$ cat src/rtl/cpu_serial_tx.sv
// cpu_serial_tx -- serialises an ALU result word and its flags onto a
// one-bit stream with a start marker and a completion pulse.
//
// Frame: START marker beat, 8 result bits (MSB first), 4 flag bits
// (N,V,Z,C), optional even-parity beat, then a one-cycle DONE.
//
// Optional feature: define CPU_SERIAL_TX_PARITY_EN to append a parity beat
// carrying the XOR of all 12 captured bits.
//
// Handshake: a beat (START, data or parity) is presented on the outputs and
// held unchanged until a rising edge with tx_ready=1 accepts it; the next
// beat appears right after that edge. DONE does not wait for tx_ready.
//
// Ports:
//   clk         in   single clock, rising edge
//   rst         in   synchronous active-high reset
//   load        in   capture y_in/flags_in and start a frame (IDLE only)
//   y_in[7:0]   in   result word
//   flags_in    in   {N,V,Z,C}
//   tx_ready    in   far end accepts the current beat
//   tx_start    out  frame marker beat
//   tx_bit      out  serial data
//   tx_valid    out  tx_bit holds a data/parity beat
//   busy        out  frame in progress (load ignored)
//   done        out  one-cycle pulse after the last beat
//   o_dbg_state out  current FSM state encoding
module cpu_serial_tx #(
    parameter int DATA_W = 8,
    parameter int FLAG_W = 4
) (
    input  logic              clk,
    input  logic              rst,
    input  logic              load,
    input  logic [DATA_W-1:0] y_in,
    input  logic [FLAG_W-1:0] flags_in,
    input  logic              tx_ready,
    output logic              tx_start,
    output logic              tx_bit,
    output logic              tx_valid,
    output logic              busy,
    output logic              done,
    output logic [2:0]        o_dbg_state
);

    typedef enum logic [2:0] {
        S_IDLE    = 3'd0,
        S_START   = 3'd1,
        S_SHIFT_Y = 3'd2,
        S_SHIFT_F = 3'd3,
`ifdef CPU_SERIAL_TX_PARITY_EN
        S_PARITY  = 3'd4,
`endif
        S_DONE    = 3'd5
    } state_t;

    state_t            r_state;
    logic [2:0]        r_cnt;
    logic [DATA_W-1:0] r_y;
    logic [FLAG_W-1:0] r_flags;

    logic [2:0]        w_cnt_nxt;

    // The next beat's bit is registered together with the counter advance,
    // so index the shadow with the incremented count.
    assign w_cnt_nxt   = r_cnt + 3'd1;
    assign o_dbg_state = r_state;

`ifdef CPU_SERIAL_TX_PARITY_EN
    logic w_parity;
    assign w_parity = (^r_y) ^ (^r_flags);
`endif

    always_ff @(posedge clk) begin
        if (rst) begin
            r_state  <= S_IDLE;
            r_cnt    <= 3'd0;
            r_y      <= '0;
            r_flags  <= '0;
            tx_start <= 1'b0;
            tx_bit   <= 1'b0;
            tx_valid <= 1'b0;
            busy     <= 1'b0;
            done     <= 1'b0;
        end else begin
            case (r_state)
                S_IDLE: begin
                    if (load) begin
                        r_y      <= y_in;
                        r_flags  <= flags_in;
                        r_cnt    <= 3'd0;
                        r_state  <= S_START;
                        tx_start <= 1'b1;
                        busy     <= 1'b1;
                    end
                end

                S_START: begin
                    if (tx_ready) begin
                        r_state  <= S_SHIFT_Y;
                        tx_start <= 1'b0;
                        tx_valid <= 1'b1;
                        tx_bit   <= r_y[7];
                    end
                end

                S_SHIFT_Y: begin
                    if (tx_ready) begin
                        if (r_cnt == 3'd7) begin
                            r_cnt   <= 3'd0;
                            r_state <= S_SHIFT_F;
                            tx_bit  <= r_flags[3];
                        end else begin
                            r_cnt  <= w_cnt_nxt;
                            tx_bit <= r_y[3'd7 - w_cnt_nxt];
                        end
                    end
                end

                S_SHIFT_F: begin
                    if (tx_ready) begin
                        if (r_cnt == 3'd3) begin
                            r_cnt <= 3'd0;
`ifdef CPU_SERIAL_TX_PARITY_EN
                            r_state <= S_PARITY;
                            tx_bit  <= w_parity;
`else
                            r_state  <= S_DONE;
                            tx_valid <= 1'b0;
                            tx_bit   <= 1'b0;
                            done     <= 1'b1;
`endif
                        end else begin
                            r_cnt  <= w_cnt_nxt;
                            tx_bit <= r_flags[2'd3 - w_cnt_nxt[1:0]];
                        end
                    end
                end

`ifdef CPU_SERIAL_TX_PARITY_EN
                S_PARITY: begin
                    if (tx_ready) begin
                        r_state  <= S_DONE;
                        tx_valid <= 1'b0;
                        tx_bit   <= 1'b0;
                        done     <= 1'b1;
                    end
                end
`endif

                // One cycle only, independent of tx_ready; a load seen here
                // is dropped because the FSM is not yet back in IDLE.
                S_DONE: begin
                    r_state <= S_IDLE;
                    done    <= 1'b0;
                    busy    <= 1'b0;
                end

                default: begin
                    r_state  <= S_IDLE;
                    r_cnt    <= 3'd0;
                    tx_start <= 1'b0;
                    tx_bit   <= 1'b0;
                    tx_valid <= 1'b0;
                    busy     <= 1'b0;
                    done     <= 1'b0;
                end
            endcase
        end
    end

endmodule
$ cat config.mk
export PLATFORM = asap7
export DESIGN_NAME = cpu_serial_tx
export DESIGN_NICKNAME = d
export VERILOG_FILES = /design/src/rtl/cpu_serial_tx.sv
export SDC_FILE = /design/constraint.sdc
export NUM_CORES = 1
export LEC_CHECK = 0
export BUFFER_PORTS_ARGS = -buffer_cell BUFx4_ASAP7_75t_R
export CORE_ASPECT_RATIO = 2
export CORE_UTILIZATION = 40
export CORNER = BC
export DETAILED_ROUTE_END_ITERATION = 16
export GPL_ROUTABILITY_DRIVEN = 0
export PLACE_DENSITY_LB_ADDON = 0.05
export SYNTH_ARGS = -nofsm -noshare
export SYNTH_HDL_FRONTEND = slang
export SYNTH_SLANG_ARGS = --single-unit
export TNS_END_PERCENT = 50
$ cat constraint.sdc
# times in ps, capacitances in fF
create_clock -name clk -period 155 [get_ports clk]
set_input_delay 23.25 -clock clk [delete_from_list [all_inputs] [get_ports clk]]
set_output_delay 23.25 -clock clk [all_outputs]
set_load 2 [all_outputs]
$ cat asap7_excerpts/config.mk
# Excerpt of asap7/config.mk
# The design's config.mk overrides what is set with ?=.
export DONT_USE_CELLS          = *x1p*_ASAP7* *xp*_ASAP7*
export DONT_USE_CELLS          += SDF* ICG*
export PLACE_DENSITY ?= 0.60
export MIN_ROUTING_LAYER       ?= M2
export MIN_CLK_ROUTING_LAYER   ?= M4
export MAX_ROUTING_LAYER       ?= M7
$ cat asap7_excerpts/tech.lef
# Excerpt of asap7/lef/asap7_tech_1x_201209.lef
LAYER M1
  TYPE ROUTING ;
  DIRECTION VERTICAL ;
  PITCH 0.036 ;
  WIDTH 0.018 ;
END M1
LAYER M2
  TYPE ROUTING ;
  DIRECTION HORIZONTAL ;
  WIDTH 0.018 ;
  PITCH 0.045 0.036 ;
END M2
LAYER M3
  TYPE ROUTING ;
  DIRECTION VERTICAL ;
  PITCH 0.036 ;
  WIDTH 0.018 ;
END M3
LAYER M4
  TYPE ROUTING ;
  DIRECTION HORIZONTAL ;
  PITCH 0.048 ;
  WIDTH 0.024 ;
END M4
LAYER M5
  TYPE ROUTING ;
  DIRECTION VERTICAL ;
  PITCH 0.048 ;
  WIDTH 0.024 ;
END M5
LAYER M6
  TYPE ROUTING ;
  DIRECTION HORIZONTAL ;
  PITCH 0.064 ;
  WIDTH 0.032 ;
END M6
LAYER M7
  TYPE ROUTING ;
  DIRECTION VERTICAL ;
  PITCH 0.064 ;
  WIDTH 0.032 ;
  TYPE ROUTING ;
  DIRECTION VERTICAL ;
END M7
# Excerpt of asap7/lef/asap7sc7p5t_28_R_1x_220121a.lef
SITE asap7sc7p5t
  CLASS CORE ;
  SIZE 0.054 BY 0.270 ;
END asap7sc7p5t
$ cat asap7_excerpts/setRC.tcl
# Excerpt of asap7/setRC.tcl
# Resistance in kohm and capacitance in fF, per um of wire. Final timing uses extracted values instead.
set_layer_rc -layer M2 -resistance 4.62311E-02 -capacitance 1.84542E-01
set_layer_rc -layer M3 -resistance 3.63251E-02 -capacitance 1.53955E-01
set_layer_rc -layer M4 -resistance 2.03083E-02 -capacitance 1.89434E-01
set_layer_rc -layer M5 -resistance 1.93005E-02 -capacitance 1.71593E-01
set_layer_rc -layer M6 -resistance 1.18619E-02 -capacitance 1.76146E-01
set_layer_rc -layer M7 -resistance 1.25311E-02 -capacitance 1.47030E-01
set_wire_rc -signal -resistance 3.23151E-02 -capacitance 1.73323E-01
set_wire_rc -clock -resistance 5.13971E-02 -capacitance 1.44549E-01
$ cat asap7_excerpts/cells.lib
/* Excerpt of the cell library that the flow read, with its values unchanged. It holds, for a
   selection of cell families, the type with the most total area after synthesis of run 1. Some
   cells of the worst setup path after layout of run 1 are included. Delay tables are given for some
   arcs of that path. Of an arc's conditions, only those that set its delay on the path are kept.
   All files have the units and conditions of the first. Everything else is left out. */
/* asap7/lib/NLDM/asap7sc7p5t_AO_RVT_FF_nldm_211120.lib.gz */
library (asap7sc7p5t_AO_RVT_FF_nldm_211120) {
  delay_model : table_lookup;
  capacitive_load_unit (1,ff);
  leakage_power_unit : "1pW";
  time_unit : "1ps";
  voltage_unit : "1V";
  input_threshold_pct_fall : 50;
  input_threshold_pct_rise : 50;
  nom_temperature : 0;
  nom_voltage : 0.77;
  output_threshold_pct_fall : 50;
  output_threshold_pct_rise : 50;
  slew_lower_threshold_pct_fall : 10;
  slew_lower_threshold_pct_rise : 10;
  slew_upper_threshold_pct_fall : 90;
  slew_upper_threshold_pct_rise : 90;
  operating_conditions (PVT_0P77V_0C) {
    process : 1;
    temperature : 0;
    voltage : 0.77;
  }
  lu_table_template (delay_template_7x7_x1) {
    variable_1 : input_net_transition;
    variable_2 : total_output_net_capacitance;
  }
  cell (AOI21x1_ASAP7_75t_R) {
    area : 0.11664;
    pin (Y) {
      direction : output;
      function : "(!A1 * !B) + (!A2 * !B)";
      timing () {
        related_pin : "B";
        timing_sense : negative_unate;
        timing_type : combinational;
        when : "(A1 * !A2)";
        cell_rise (delay_template_7x7_x1) {
          index_1 ("5, 10, 20, 40, 80, 160, 320");
          index_2 ("0.36, 0.72, 1.44, 2.88, 5.76, 11.52, 23.04");
          values ( \
            "6.58224, 7.57425, 9.47029, 13.229, 20.5693, 35.1955, 64.3612", \
            "8.05003, 9.04459, 10.9626, 14.6989, 22.0752, 36.696, 65.8836", \
            "10.1169, 11.4443, 13.8547, 17.8818, 25.2913, 39.8242, 68.9943", \
            "12.9424, 14.6526, 17.8209, 23.0963, 31.6689, 46.3363, 75.462", \
            "16.785, 19.029, 23.0274, 29.9133, 41.2563, 59.0409, 88.1461", \
            "22.3696, 25.2988, 30.3598, 39.3327, 54.1722, 77.5126, 113.554", \
            "30.5717, 34.2711, 40.972, 52.4448, 71.599, 102.22, 149.492" \
          );
        }
      }
    }
    pin (A1) {
      direction : input;
      capacitance : 1.23979;
      rise_capacitance : 1.22328;
      fall_capacitance : 1.23979;
    }
    pin (A2) {
      direction : input;
      capacitance : 1.08977;
      rise_capacitance : 1.08884;
      fall_capacitance : 1.08977;
    }
    pin (B) {
      direction : input;
      capacitance : 1.24162;
      rise_capacitance : 1.24162;
      fall_capacitance : 1.23913;
    }
  }
}
/* asap7/lib/NLDM/asap7sc7p5t_OA_RVT_FF_nldm_211120.lib.gz */
library (asap7sc7p5t_OA_RVT_FF_nldm_211120) {
  cell (OA211x2_ASAP7_75t_R) {
    area : 0.11664;
    leakage_power () {
      value : 109.87;
    }
    pin (Y) {
      direction : output;
      function : "(A1 * B * C) + (A2 * B * C)";
    }
    pin (A1) {
      direction : input;
      capacitance : 0.541166;
      rise_capacitance : 0.536639;
      fall_capacitance : 0.541166;
    }
    pin (A2) {
      direction : input;
      capacitance : 0.570419;
      rise_capacitance : 0.570067;
      fall_capacitance : 0.570419;
    }
    pin (B) {
      direction : input;
      capacitance : 0.437017;
      rise_capacitance : 0.437017;
      fall_capacitance : 0.430291;
    }
    pin (C) {
      direction : input;
      capacitance : 0.447261;
      rise_capacitance : 0.447261;
      fall_capacitance : 0.439142;
    }
  }
}
/* asap7/lib/NLDM/asap7sc7p5t_SIMPLE_RVT_FF_nldm_211120.lib.gz */
library (asap7sc7p5t_SIMPLE_RVT_FF_nldm_250407) {
  lu_table_template (delay_template_7x7) {
    variable_1 : input_net_transition;
    variable_2 : total_output_net_capacitance;
  }
  cell (AND3x1_ASAP7_75t_R) {
    area : 0.08748;
    pin (Y) {
      direction : output;
      function : "(A * B * C)";
      timing () {
        related_pin : "C";
        timing_sense : positive_unate;
        timing_type : combinational;
        cell_rise (delay_template_7x7) {
          index_1 ("5, 10, 20, 40, 80, 160, 320");
          index_2 ("0.72, 1.44, 2.88, 5.76, 11.52, 23.04, 46.08");
          values ( \
            "17.1344, 19.7394, 24.1915, 32.1907, 47.435, 77.6336, 137.918", \
            "17.804, 20.4043, 24.8589, 32.8505, 48.1122, 78.3154, 138.603", \
            "19.0026, 21.6116, 26.0782, 34.0846, 49.3432, 79.5548, 139.834", \
            "20.7297, 23.4116, 27.9541, 36.0842, 51.4143, 81.6178, 141.896", \
            "23.4045, 26.1564, 30.7353, 38.9204, 54.353, 84.6764, 144.965", \
            "27.0181, 29.9648, 34.7576, 43.1155, 58.604, 88.9535, 149.403", \
            "31.4445, 34.7351, 39.9432, 48.6956, 64.5387, 95.1238, 155.654" \
          );
        }
      }
    }
    pin (A) {
      direction : input;
      capacitance : 0.653322;
      rise_capacitance : 0.652422;
      fall_capacitance : 0.653322;
    }
    pin (B) {
      direction : input;
      capacitance : 0.612447;
      rise_capacitance : 0.612447;
      fall_capacitance : 0.601276;
    }
    pin (C) {
      direction : input;
      capacitance : 0.645417;
      rise_capacitance : 0.645417;
      fall_capacitance : 0.633478;
    }
  }
  cell (NAND2x1_ASAP7_75t_R) {
    area : 0.08748;
    cell_leakage_power : 73.0228;
    leakage_power () {
      value : 73.0228;
    }
    pin (Y) {
      direction : output;
      function : "(!A) + (!B)";
    }
    pin (A) {
      direction : input;
      capacitance : 1.07898;
      rise_capacitance : 1.07898;
      fall_capacitance : 1.04531;
    }
    pin (B) {
      direction : input;
      capacitance : 1.08055;
      rise_capacitance : 1.07894;
      fall_capacitance : 1.08055;
    }
  }
}
/* asap7/lib/NLDM/asap7sc7p5t_SEQ_RVT_FF_nldm_220123.lib */
library (asap7sc7p5t_SEQ_RVT_FF_nldm_220123) {
  lu_table_template (delay_template_7x7) {
    variable_1 : input_net_transition;
    variable_2 : total_output_net_capacitance;
  }
  cell (DFFHQNx1_ASAP7_75t_R) {
    area : 0.2916;
    leakage_power () {
      value : 150.698;
    }
    pin (QN) {
      direction : output;
      function : "IQN";
    }
    pin (CLK) {
      direction : input;
      capacitance : 0.52201;
      rise_capacitance : 0.517449;
      fall_capacitance : 0.52201;
    }
    pin (D) {
      direction : input;
      capacitance : 0.62135;
      rise_capacitance : 0.62135;
      fall_capacitance : 0.619256;
    }
    ff (IQN,IQNN) {
      clocked_on : "CLK";
      next_state : "!D";
    }
  }
  cell (DFFHQNx2_ASAP7_75t_R) {
    area : 0.30618;
    pin (QN) {
      direction : output;
      function : "IQN";
      timing () {
        related_pin : "CLK";
        timing_sense : non_unate;
        timing_type : rising_edge;
        cell_rise (delay_template_7x7) {
          index_1 ("5, 10, 20, 40, 80, 160, 320");
          index_2 ("1.44, 2.88, 5.76, 11.52, 23.04, 46.08, 92.16");
          values ( \
            "39.372, 43.2268, 49.3688, 59.2733, 76.0052, 106.951, 167.63", \
            "40.9389, 44.7913, 50.9558, 60.8703, 77.5924, 108.555, 169.221", \
            "43.5267, 47.3786, 53.5183, 63.422, 80.1542, 111.113, 171.782", \
            "47.2823, 51.1412, 57.2802, 67.1841, 83.9162, 114.87, 175.538", \
            "52.1248, 55.9769, 62.1195, 72.0223, 88.7403, 119.711, 180.383", \
            "58.4588, 62.3299, 68.4572, 78.3637, 95.096, 126.066, 186.81", \
            "66.1063, 69.956, 76.0898, 85.9963, 102.737, 133.757, 194.393" \
          );
        }
      }
    }
    pin (CLK) {
      direction : input;
      capacitance : 0.521959;
      rise_capacitance : 0.517415;
      fall_capacitance : 0.521959;
    }
    pin (D) {
      direction : input;
      capacitance : 0.621553;
      rise_capacitance : 0.621553;
      fall_capacitance : 0.619432;
    }
    ff (IQN,IQNN) {
      clocked_on : "CLK";
      next_state : "!D";
    }
  }
}
# Cells and area after synthesis of run 1, for the excerpt's cell types
# lib_cell count area_um2
set synth_cell_usage {}
lappend synth_cell_usage {DFFHQNx1 23 6.707}
lappend synth_cell_usage {OA211x2 18 2.100}
lappend synth_cell_usage {NAND2x1 21 1.837}
lappend synth_cell_usage {AND3x1 6 0.525}
lappend synth_cell_usage {AOI21x1 4 0.467}
lappend synth_cell_usage {{other types (20)} 75 6.444}
lappend synth_cell_usage {total 147 18.079}

# Slew, load and delay along the final worst setup path of run 1
# Extracted parasitics: loads include the wires, and delays are computed at the effective capacitance, not at the whole load.
dict set report layout_launch {
  path_kind {reg-to-reg}
  launch_clk_at_ps 35.9
}
# lib_cell pins edge_in_out input_wire_delay_ps input_slew_ps load_cap_fF arc_delay_ps
set layout_path_arcs {}
lappend layout_path_arcs {DFFHQNx2 CLK->QN rise->rise 0.0 28.6 5.21 53.6}
lappend layout_path_arcs {BUFx6f A->Y rise->rise 0.4 28.3 3.24 16.8}
lappend layout_path_arcs {NAND2x1 A->Y rise->fall 0.6 7.6 0.53 5.7}
lappend layout_path_arcs {OA211x2 B->Y fall->fall 0.0 7.0 2.10 27.5}
lappend layout_path_arcs {AOI21x1 B->Y fall->rise 0.1 12.9 3.29 16.6}
lappend layout_path_arcs {AND3x1 C->Y rise->rise 0.3 25.0 0.75 19.5}
lappend layout_path_arcs {OA21x2 A2->Y rise->rise 0.1 9.5 0.73 15.2}
dict set report layout_path_end {
  t_arrival_ps 192.2
  required_time_ps 186.2
  slack_ps -6.1
}

==> summary.txt, run 1 <==
Clock tree
  • CTS tree: done
  • # clock sinks: 23
  • CTS H-Tree Depth: 1
  • Worst-Skew Late Latency: between 30 and 40 ps
  • Clk buf depth: 2
  • CTS Root Cell: BUFx2
  • Total clock buffers created by CTS: 3
  • Clk slew on worst S/H paths: ~29 ps

Routing
  • DR WL M4: around 28 um
  • Pre-antenna DRT Iters: 2
  • DRC: 0
  • Vias: ~1500
  • M3 WL: ~240 um
  • M2 WL: 124 um
  • Max layer used: M5
  • Routed vias/inst: between 5 and 6
  • First DRT Iteration DRCs: 63
  • Routed WL per cell: 1.558 um
  • Number of antenna-violating nets in the routed design: 0
  • Drt total wl: between 400 and 500 um

Global route
  • Total grt overflow: 0
  • Vias in the first global route: about 1500
  • All-Layer GR Usage: between 6 and 7%
  • Largest net degree at the start of global routing: 21
  • Global-route wire length before repair: between 600 and 700 um

Logic synthesis
  • Post-synthesis sequential area ratio: a little under two fifths
  • Cell area after synthesis: between 15 and 20 um2
  • Syn nets: 163
  • Netlist cell types: 25
  • YS warnings: 1
  • Syn_area_per_cell: ~0.12 um2
  • Number of synthesized register bits: 23
  • Post-Synthesis Cells: around 150

Critical path
  • Data required, critical path: ~190 ps
  • Crit Path Class: reg2reg
  • Critical path arrival: a little under 200 ps
  • Crit path launch type: register
  • Critical path's largest stage delay: about 54 ps
  • CP cell instances: BUFx6f, NAND2x1, OA211x2, AOI21x1, AND3x1, OA21x2
  • CP max-delay cell: DFFHQNx2
  • Crit. End Element: register
  • FF-to-FF setup slack: -6 ps
  • Crit-path max FO: 4
  • Buf/Inv on CP: 1
  • CP delay by family, top: compound AO/OA/AOI/OAI gates

Outcome
  • Failing checks: negative setup slack
  • Status: finished, violations left

STA
  • RSZ-0062 raised after global routing: true
  • Final hold slack: about 9.6 ps
  • Final period util: 103.9%
  • Post-route setup TNS: -35.94 ps
  • Setup WS post-layout: -6.075 ps
  • Final number of hold-violating endpoints: 0
  • Slew of the pin with the lowest slew margin: roughly 83 ps
  • Final Critical Period: approximately 160 ps
  • Slew Viols, Final: 0
  • Max Freq: 6.208 GHz
  • Setup violators final: 10
  • Skew final: around 3.6 ps
  • Relative slew slack: about three quarters

Floorplanning
  • Die Wd: approximately 6.8 um
  • I/O Pins: 24
  • Die area: between 70 and 80 um2
  • Die height: 11.51 um
  • Row Count: 34
  • Initial Utilization: between 40% and 50%
  • Core area: around 43 um2

Power
  • PD cells: 44720 nW/um2
  • VDD IR max: between 10000 and 15000 uV
  • Leak: about 17 nW

Placed design
  • Hpwl dp: approximately 310 um
  • Count of port buffers added during placement: 23

Flow run
  • Maxcap violations: 0

Finish
  • Final core utilization: between 50% and 60%
  • Final antenna diode count: 0
  • Layout net count: 214
  • Share of cells above drive strength 1: 51.27%
  • Area Overhead vs Synth: 40.81%

Worst hold path
  • Hold Crit Class: in2reg
-- cells in the final DEF, fill, tap and decap left out, types with 2 or more instances in the layout --
master / instances
BUFx3: 26
BUFx4: 21
DFFHQNx1: 20
NAND2x1: 19
OA211x2: 18
INVx1: 13
AO21x1: 13
BUFx6f: 8
AND3x1: 5
AND4x1: 5
AND2x2: 5
BUFx2: 5
OA21x2: 4
OR3x1: 4
AOI21x1: 4
OAI21x1: 3
NOR2x1: 3
DFFHQNx2: 3
INVx2: 2
NAND2x2: 2
OR2x2: 2
AO32x1: 2
-- registers in the layout (all words and copies together) (netlist names) --
signal,flops
tx_bit,1
tx_valid,1
o_dbg_state,3
r_flags,4
tx_start,1
r_y,8
r_cnt,3
busy,1
done,1
-- cell type report --
cell class	instances	area, um2
fill	264	17.67
multi-input combinational	96	9.798
sequential	23	6.751
timing repair buffer	57	5.774
tap	68	1.983
inverter	17	0.8602
clock buffer	4	0.2916
-- tightest hold or removal path, cell delays in order --
cell     delay [ps]
BUFx2            10
BUFx4            19
AOI21x1           7
-- kinds of logic after synthesis --
family | Yosys count | synth area share [%]
buffers and inverters | 28 | 9.758
AO/OA/AOI/OAI | 47 | 28.47
AND/OR/NAND/NOR | 48 | 23.71
XOR/XNOR | 1 | 0.9677
flip-flops | 23 | 37.10
-- routing by layer --
layer,global-route usage (%),up-vias
M5,2.801,0
M6,0,0
M7,0,-
M4,1.809,17
M2,11.28,791
M1,-,605
M3,15.62,72
-- cell usage after synthesis, drive strengths merged --
cell / number / area (um2)
BUF: 11 / 0.9477
AOI211: 1 / 0.1750
AO22: 1 / 0.1312
OA21: 4 / 0.4082
NOR2: 4 / 0.3499
XNOR2: 1 / 0.1750
OR2: 2 / 0.1750
OR3: 4 / 0.3499
AOI21: 4 / 0.4666
AND3: 6 / 0.5249
AND4: 5 / 0.5103
INV: 17 / 0.8165
AO32: 2 / 0.2333
AO21: 13 / 1.137
NAND2: 21 / 1.837
OAI21: 3 / 0.3499
OR4: 1 / 0.1021
DFFHQN: 23 / 6.707
AND2: 5 / 0.4374
AOI22: 1 / 0.1458
OA211: 18 / 2.100
-- report_power, final --
part | switching [mW] | internal (mW)
logic | 0.279 | 0.375
clock network | 0.0676 | 0.0347
registers | 0.0477 | 0.335
total | 0.394 | 0.744
-- path summary, 6_finish.rpt --
| kind | endpoint | cells past startpoint | startpoint |
|---|---|---|---|
| max | o_dbg_state[0]$_SDFFE_PP0P_ | 6 | o_dbg_state[0]$_SDFFE_PP0P_ |
| min reg2reg | tx_valid$_SDFFE_PP0P_ | 2 | tx_valid$_SDFFE_PP0P_ |
| max reg2reg | o_dbg_state[0]$_SDFFE_PP0P_ | 6 | o_dbg_state[0]$_SDFFE_PP0P_ |
| min | tx_valid$_SDFFE_PP0P_ | 3 | rst |
-- metrics by stage --
stage	setup slack [ps]	total power, mW	area (um2)	cells
3_3_place_gp	-12.61	0.9690	23.79	252
6_report	-6.075	1.139	25.46	265
4_1_cts	-5.889	1.113	24.98	263
3_5_place_dp	-12.46	0.9703	23.79	252
2_1_floorplan	-4.470	0.7971	18.18	147
5_1_grt	-10.54	1.177	25.46	265
-- what timing repair did --
item                       CTS  global route
gates resized for setup     12            10
hold endpoints to repair     2             0
gates cloned                 0             2
setup endpoints to repair   10            20
hold buffers                 1             0
setup buffers                7             0
pin swaps                    2             2
Note: power is estimated with default switching activity, not from simulation.
==> run 2: changes to the inputs <==
--- a/config.mk
+++ b/config.mk
@@ -5,6 +5,7 @@
 export SDC_FILE = /design/constraint.sdc
 export NUM_CORES = 1
 export LEC_CHECK = 0
+export ABC_AREA = 1
 export BUFFER_PORTS_ARGS = -buffer_cell BUFx4_ASAP7_75t_R
 export CORE_ASPECT_RATIO = 2
 export CORE_UTILIZATION = 40
==> summary.txt, run 2 <==
Critical path
  • Crit. End Element: register
  • Crit-path max FO: 5 (+1)
  • Crit Path Class: reg2reg
  • Worst r2r src: o_dbg_state[2]$_SDFFE_PP0P_
  • Crit path launch type: register
  • Data required, critical path: 185 ps (about the same)
  • Critical path arrival: 192 ps (about the same)
  • Crit. Startpoint: o_dbg_state[2]$_SDFFE_PP0P_

Routing
  • Routed WL per cell: 1.414 um (-9.3%)
  • Routed vias/inst: 5.102 (-9.0%)
  • First DRT Iteration DRCs: 2 (-97%)
  • Vias: 1505 (+1.3%)
  • DRC: 0 (unchanged)
  • Drt total wl: 417 um (+0.97%)
  • Number of antenna-violating nets in the routed design: 0 (unchanged)
  • Pre-antenna DRT Iters: 2 (unchanged)

Finish
  • Final antenna diode count: 0 (unchanged)
  • Most flops, register: r_y
  • Top Registers: r_y: 8 flops, r_flags: 4 flops
  • Area Overhead vs Synth: 39.64%
  • Most common cell after layout, fill and taps aside: BUFx3
  • Share of cells above drive strength 1: 48.42% (-2.9 points)
  • Layout net count: 238 (+11%)
  • Most frequent cells in the layout: 23 x BUFx3, 22 x INVx1, 22 x DFFHQNx1
  • Number of flip-flops in the largest register: 8 (unchanged)

STA
  • Setup WS post-layout: -6.357 ps (-0.2816 ps)
  • Slew Viols, Final: 0 (unchanged)
  • Relative slew slack: 90.14% (+16 points)
  • Setup violators final: 14 (+4)
  • Final number of hold-violating endpoints: 0 (unchanged)
  • Final Critical Period: 161.4 ps (+0.2816 ps)
  • Skew final: 3.564 ps (+0.01290 ps)
  • Max Freq: 6.197 GHz (-0.17%)
  • RSZ-0062 raised after global routing: true
  • Final period util: 104.1% (+0.18 points)
  • Slew of the pin with the lowest slew margin: 31.55 ps (-51.62 ps)

Clock tree
  • # clock sinks: 23 (unchanged)
  • Clk buf depth: 2 (unchanged)
  • Total clock buffers created by CTS: 3 (unchanged)
  • Worst-Skew Late Latency: 37 ps (about the same)
  • CTS tree: done
  • CTS Root Cell: BUFx2
  • CTS H-Tree Depth: 1 (unchanged)
  • Clk slew on worst S/H paths: 31 ps (+2 ps)

Placed design
  • Hpwl dp: 358.8 um (+15%)
  • Worst slack, placed: -8.810 ps (+3.645 ps)
  • Count of port buffers added during placement: 23 (unchanged)

Logic synthesis
  • Cell area after synthesis: 21.04 um2 (+16%)
  • Synth top area share: 31.88% (-5.2 points)
  • Count leader, synth: NAND2x1
  • Post-Synthesis Cells: 166 (+13%)
  • Synth top cells by count: 24 x NAND2x1, 23 x DFFHQNx1, 22 x INVx1, 14 x NOR2x1, 13 x OA211x2
  • Post-synthesis sequential area ratio: 31.88% (-5.2 points)
  • Syn nets: 182 (+12%)
  • Area leader, netlist: DFFHQNx1
  • Main synth FF type: DFFHQNx1
  • Netlist cell types: 30 (+20%)
  • Top area cells in the synthesized netlist: DFFHQNx1 32%, NAND2x1 10%, OA211x2 7.2%
  • YS warnings: 1 (unchanged)
  • Syn_area_per_cell: 0.1267 um2 (+3.1%)
  • Asr flop ratio synth: 0% (unchanged)
  • Number of synthesized register bits: 23 (unchanged)

Worst hold path
  • Hold_sp: rst
  • Hold Crit Class: in2reg

Floorplanning
  • Core area: 50.71 um2 (+18%)
  • Die area: 87.36 um2 (+12%)
  • Row Count: 37 (+8.8%)
  • Die Wd: 7.128 um (+5.6%)
  • Initial Utilization: 41.49% (-0.43 points)
  • I/O Pins: 24 (unchanged)
  • Die height: 12.26 um (+6.5%)

Global route
  • All-Layer GR Usage: 6.164% (-0.46 points)
  • Total grt overflow: 0 (unchanged)
  • Vias in the first global route: 1600 (+7.2%)
  • Largest net degree at the start of global routing: 14 (-33%)
  • Global-route wire length before repair: 687 um (+6.7%)

Flow run
  • Maxcap violations: 0 (unchanged)

Power
  • VDD IR max: 16250 uV (+37%)
  • PD cells: 47360 nW/um2 (+5.9%)
  • Final Power: 1.391 mW (+22%)
  • Leak: 20.26 nW (+17%)

Outcome
  • Status: finished, violations left
  • Failing checks: negative setup slack
-- run 2: where the power goes --
| part | leakage [nW] | internal [mW] | switching [mW] | total [mW] |
|---|---|---|---|---|
| clock network | 0.359 | 0.0703 | 0.0705 | 0.141 |
| logic | 16.1 | 0.423 | 0.442 | 0.865 |
| registers | 3.77 | 0.339 | 0.0465 | 0.386 |
| total | 20.3 | 0.833 | 0.559 | 1.39 |
-- run 2: path summary, 6_finish.rpt --
path / to / slack, ps / cells past startpoint
min: tx_start$_SDFFE_PP0P_ / 9 / 3
min reg2reg: tx_start$_SDFFE_PP0P_ / 48 / 2
max: r_cnt[0]$_SDFFE_PP0P_ / -6 / 6
max reg2reg: r_cnt[0]$_SDFFE_PP0P_ / -6 / 6
-- run 2: routing by layer --
metal	share of wire (%)	wire length [um]	global-route usage, %
M4	3.6	15	1.500
M6	0	0	0
M5	2.4	10	1.678
M3	63	263	15.97
M7	0	0	0
M2	30	127	9.804
-- run 2: area by class of cell --
type / instances / area [um2]
inverters: 26 / 1.371
fillers: 307 / 21.33
well taps: 74 / 2.158
repair buffers: 60 / 6.357
clock buffers: 4 / 0.4520
flip-flops and latches: 23 / 6.721
multi-input cells: 108 / 12.32
-- run 2: repair_timing --
| item | CTS | global route |
|---|---|---|
| endpoints found under the hold margin | 4 | 3 |
| pin swaps | 1 | 8 |
| setup buffers | 3 | 2 |
| endpoints found under the setup margin | 13 | 25 |
| gates resized for setup | 7 | 12 |
| hold buffers | 1 | 1 |
-- run 2: kinds of logic after synthesis --
| kind of cell | synth area share [%] |
|---|---|
| XOR/XNOR | 0.7623 |
| buffers and inverters | 11.92 |
| AND/OR/NAND/NOR | 32.85 |
| AO/OA/AOI/OAI | 22.59 |
| flip-flops | 31.88 |
-- run 2: worst max-delay path, stage by stage (launching register included) --
cell,delay (ps)
DFFHQNx2,55
BUFx6f,18
AND4x2,29
NOR2x2,14
BUFx6f,15
NOR2x1,6
OA21x2,15
-- run 2: metrics by stage --
| step | hold slack, ps | utilization [%] | TNS [ps] | cell area, um2 | cells |
|---|---|---|---|---|---|
| after floorplan | 34.33 | - | -87.91 | 21.02 | 166 |
| after global placement | 39.64 | 54.26 | -27.83 | 27.51 | 284 |
| after detailed placement | 39.99 | 54.26 | -42.23 | 27.51 | 284 |
| after CTS | -2.205 | 56.12 | -22.09 | 28.46 | 292 |
| after global routing | 7.676 | 57.94 | -142.6 | 29.38 | 295 |
| final | 8.725 | 57.94 | -36.87 | 29.38 | 295 |
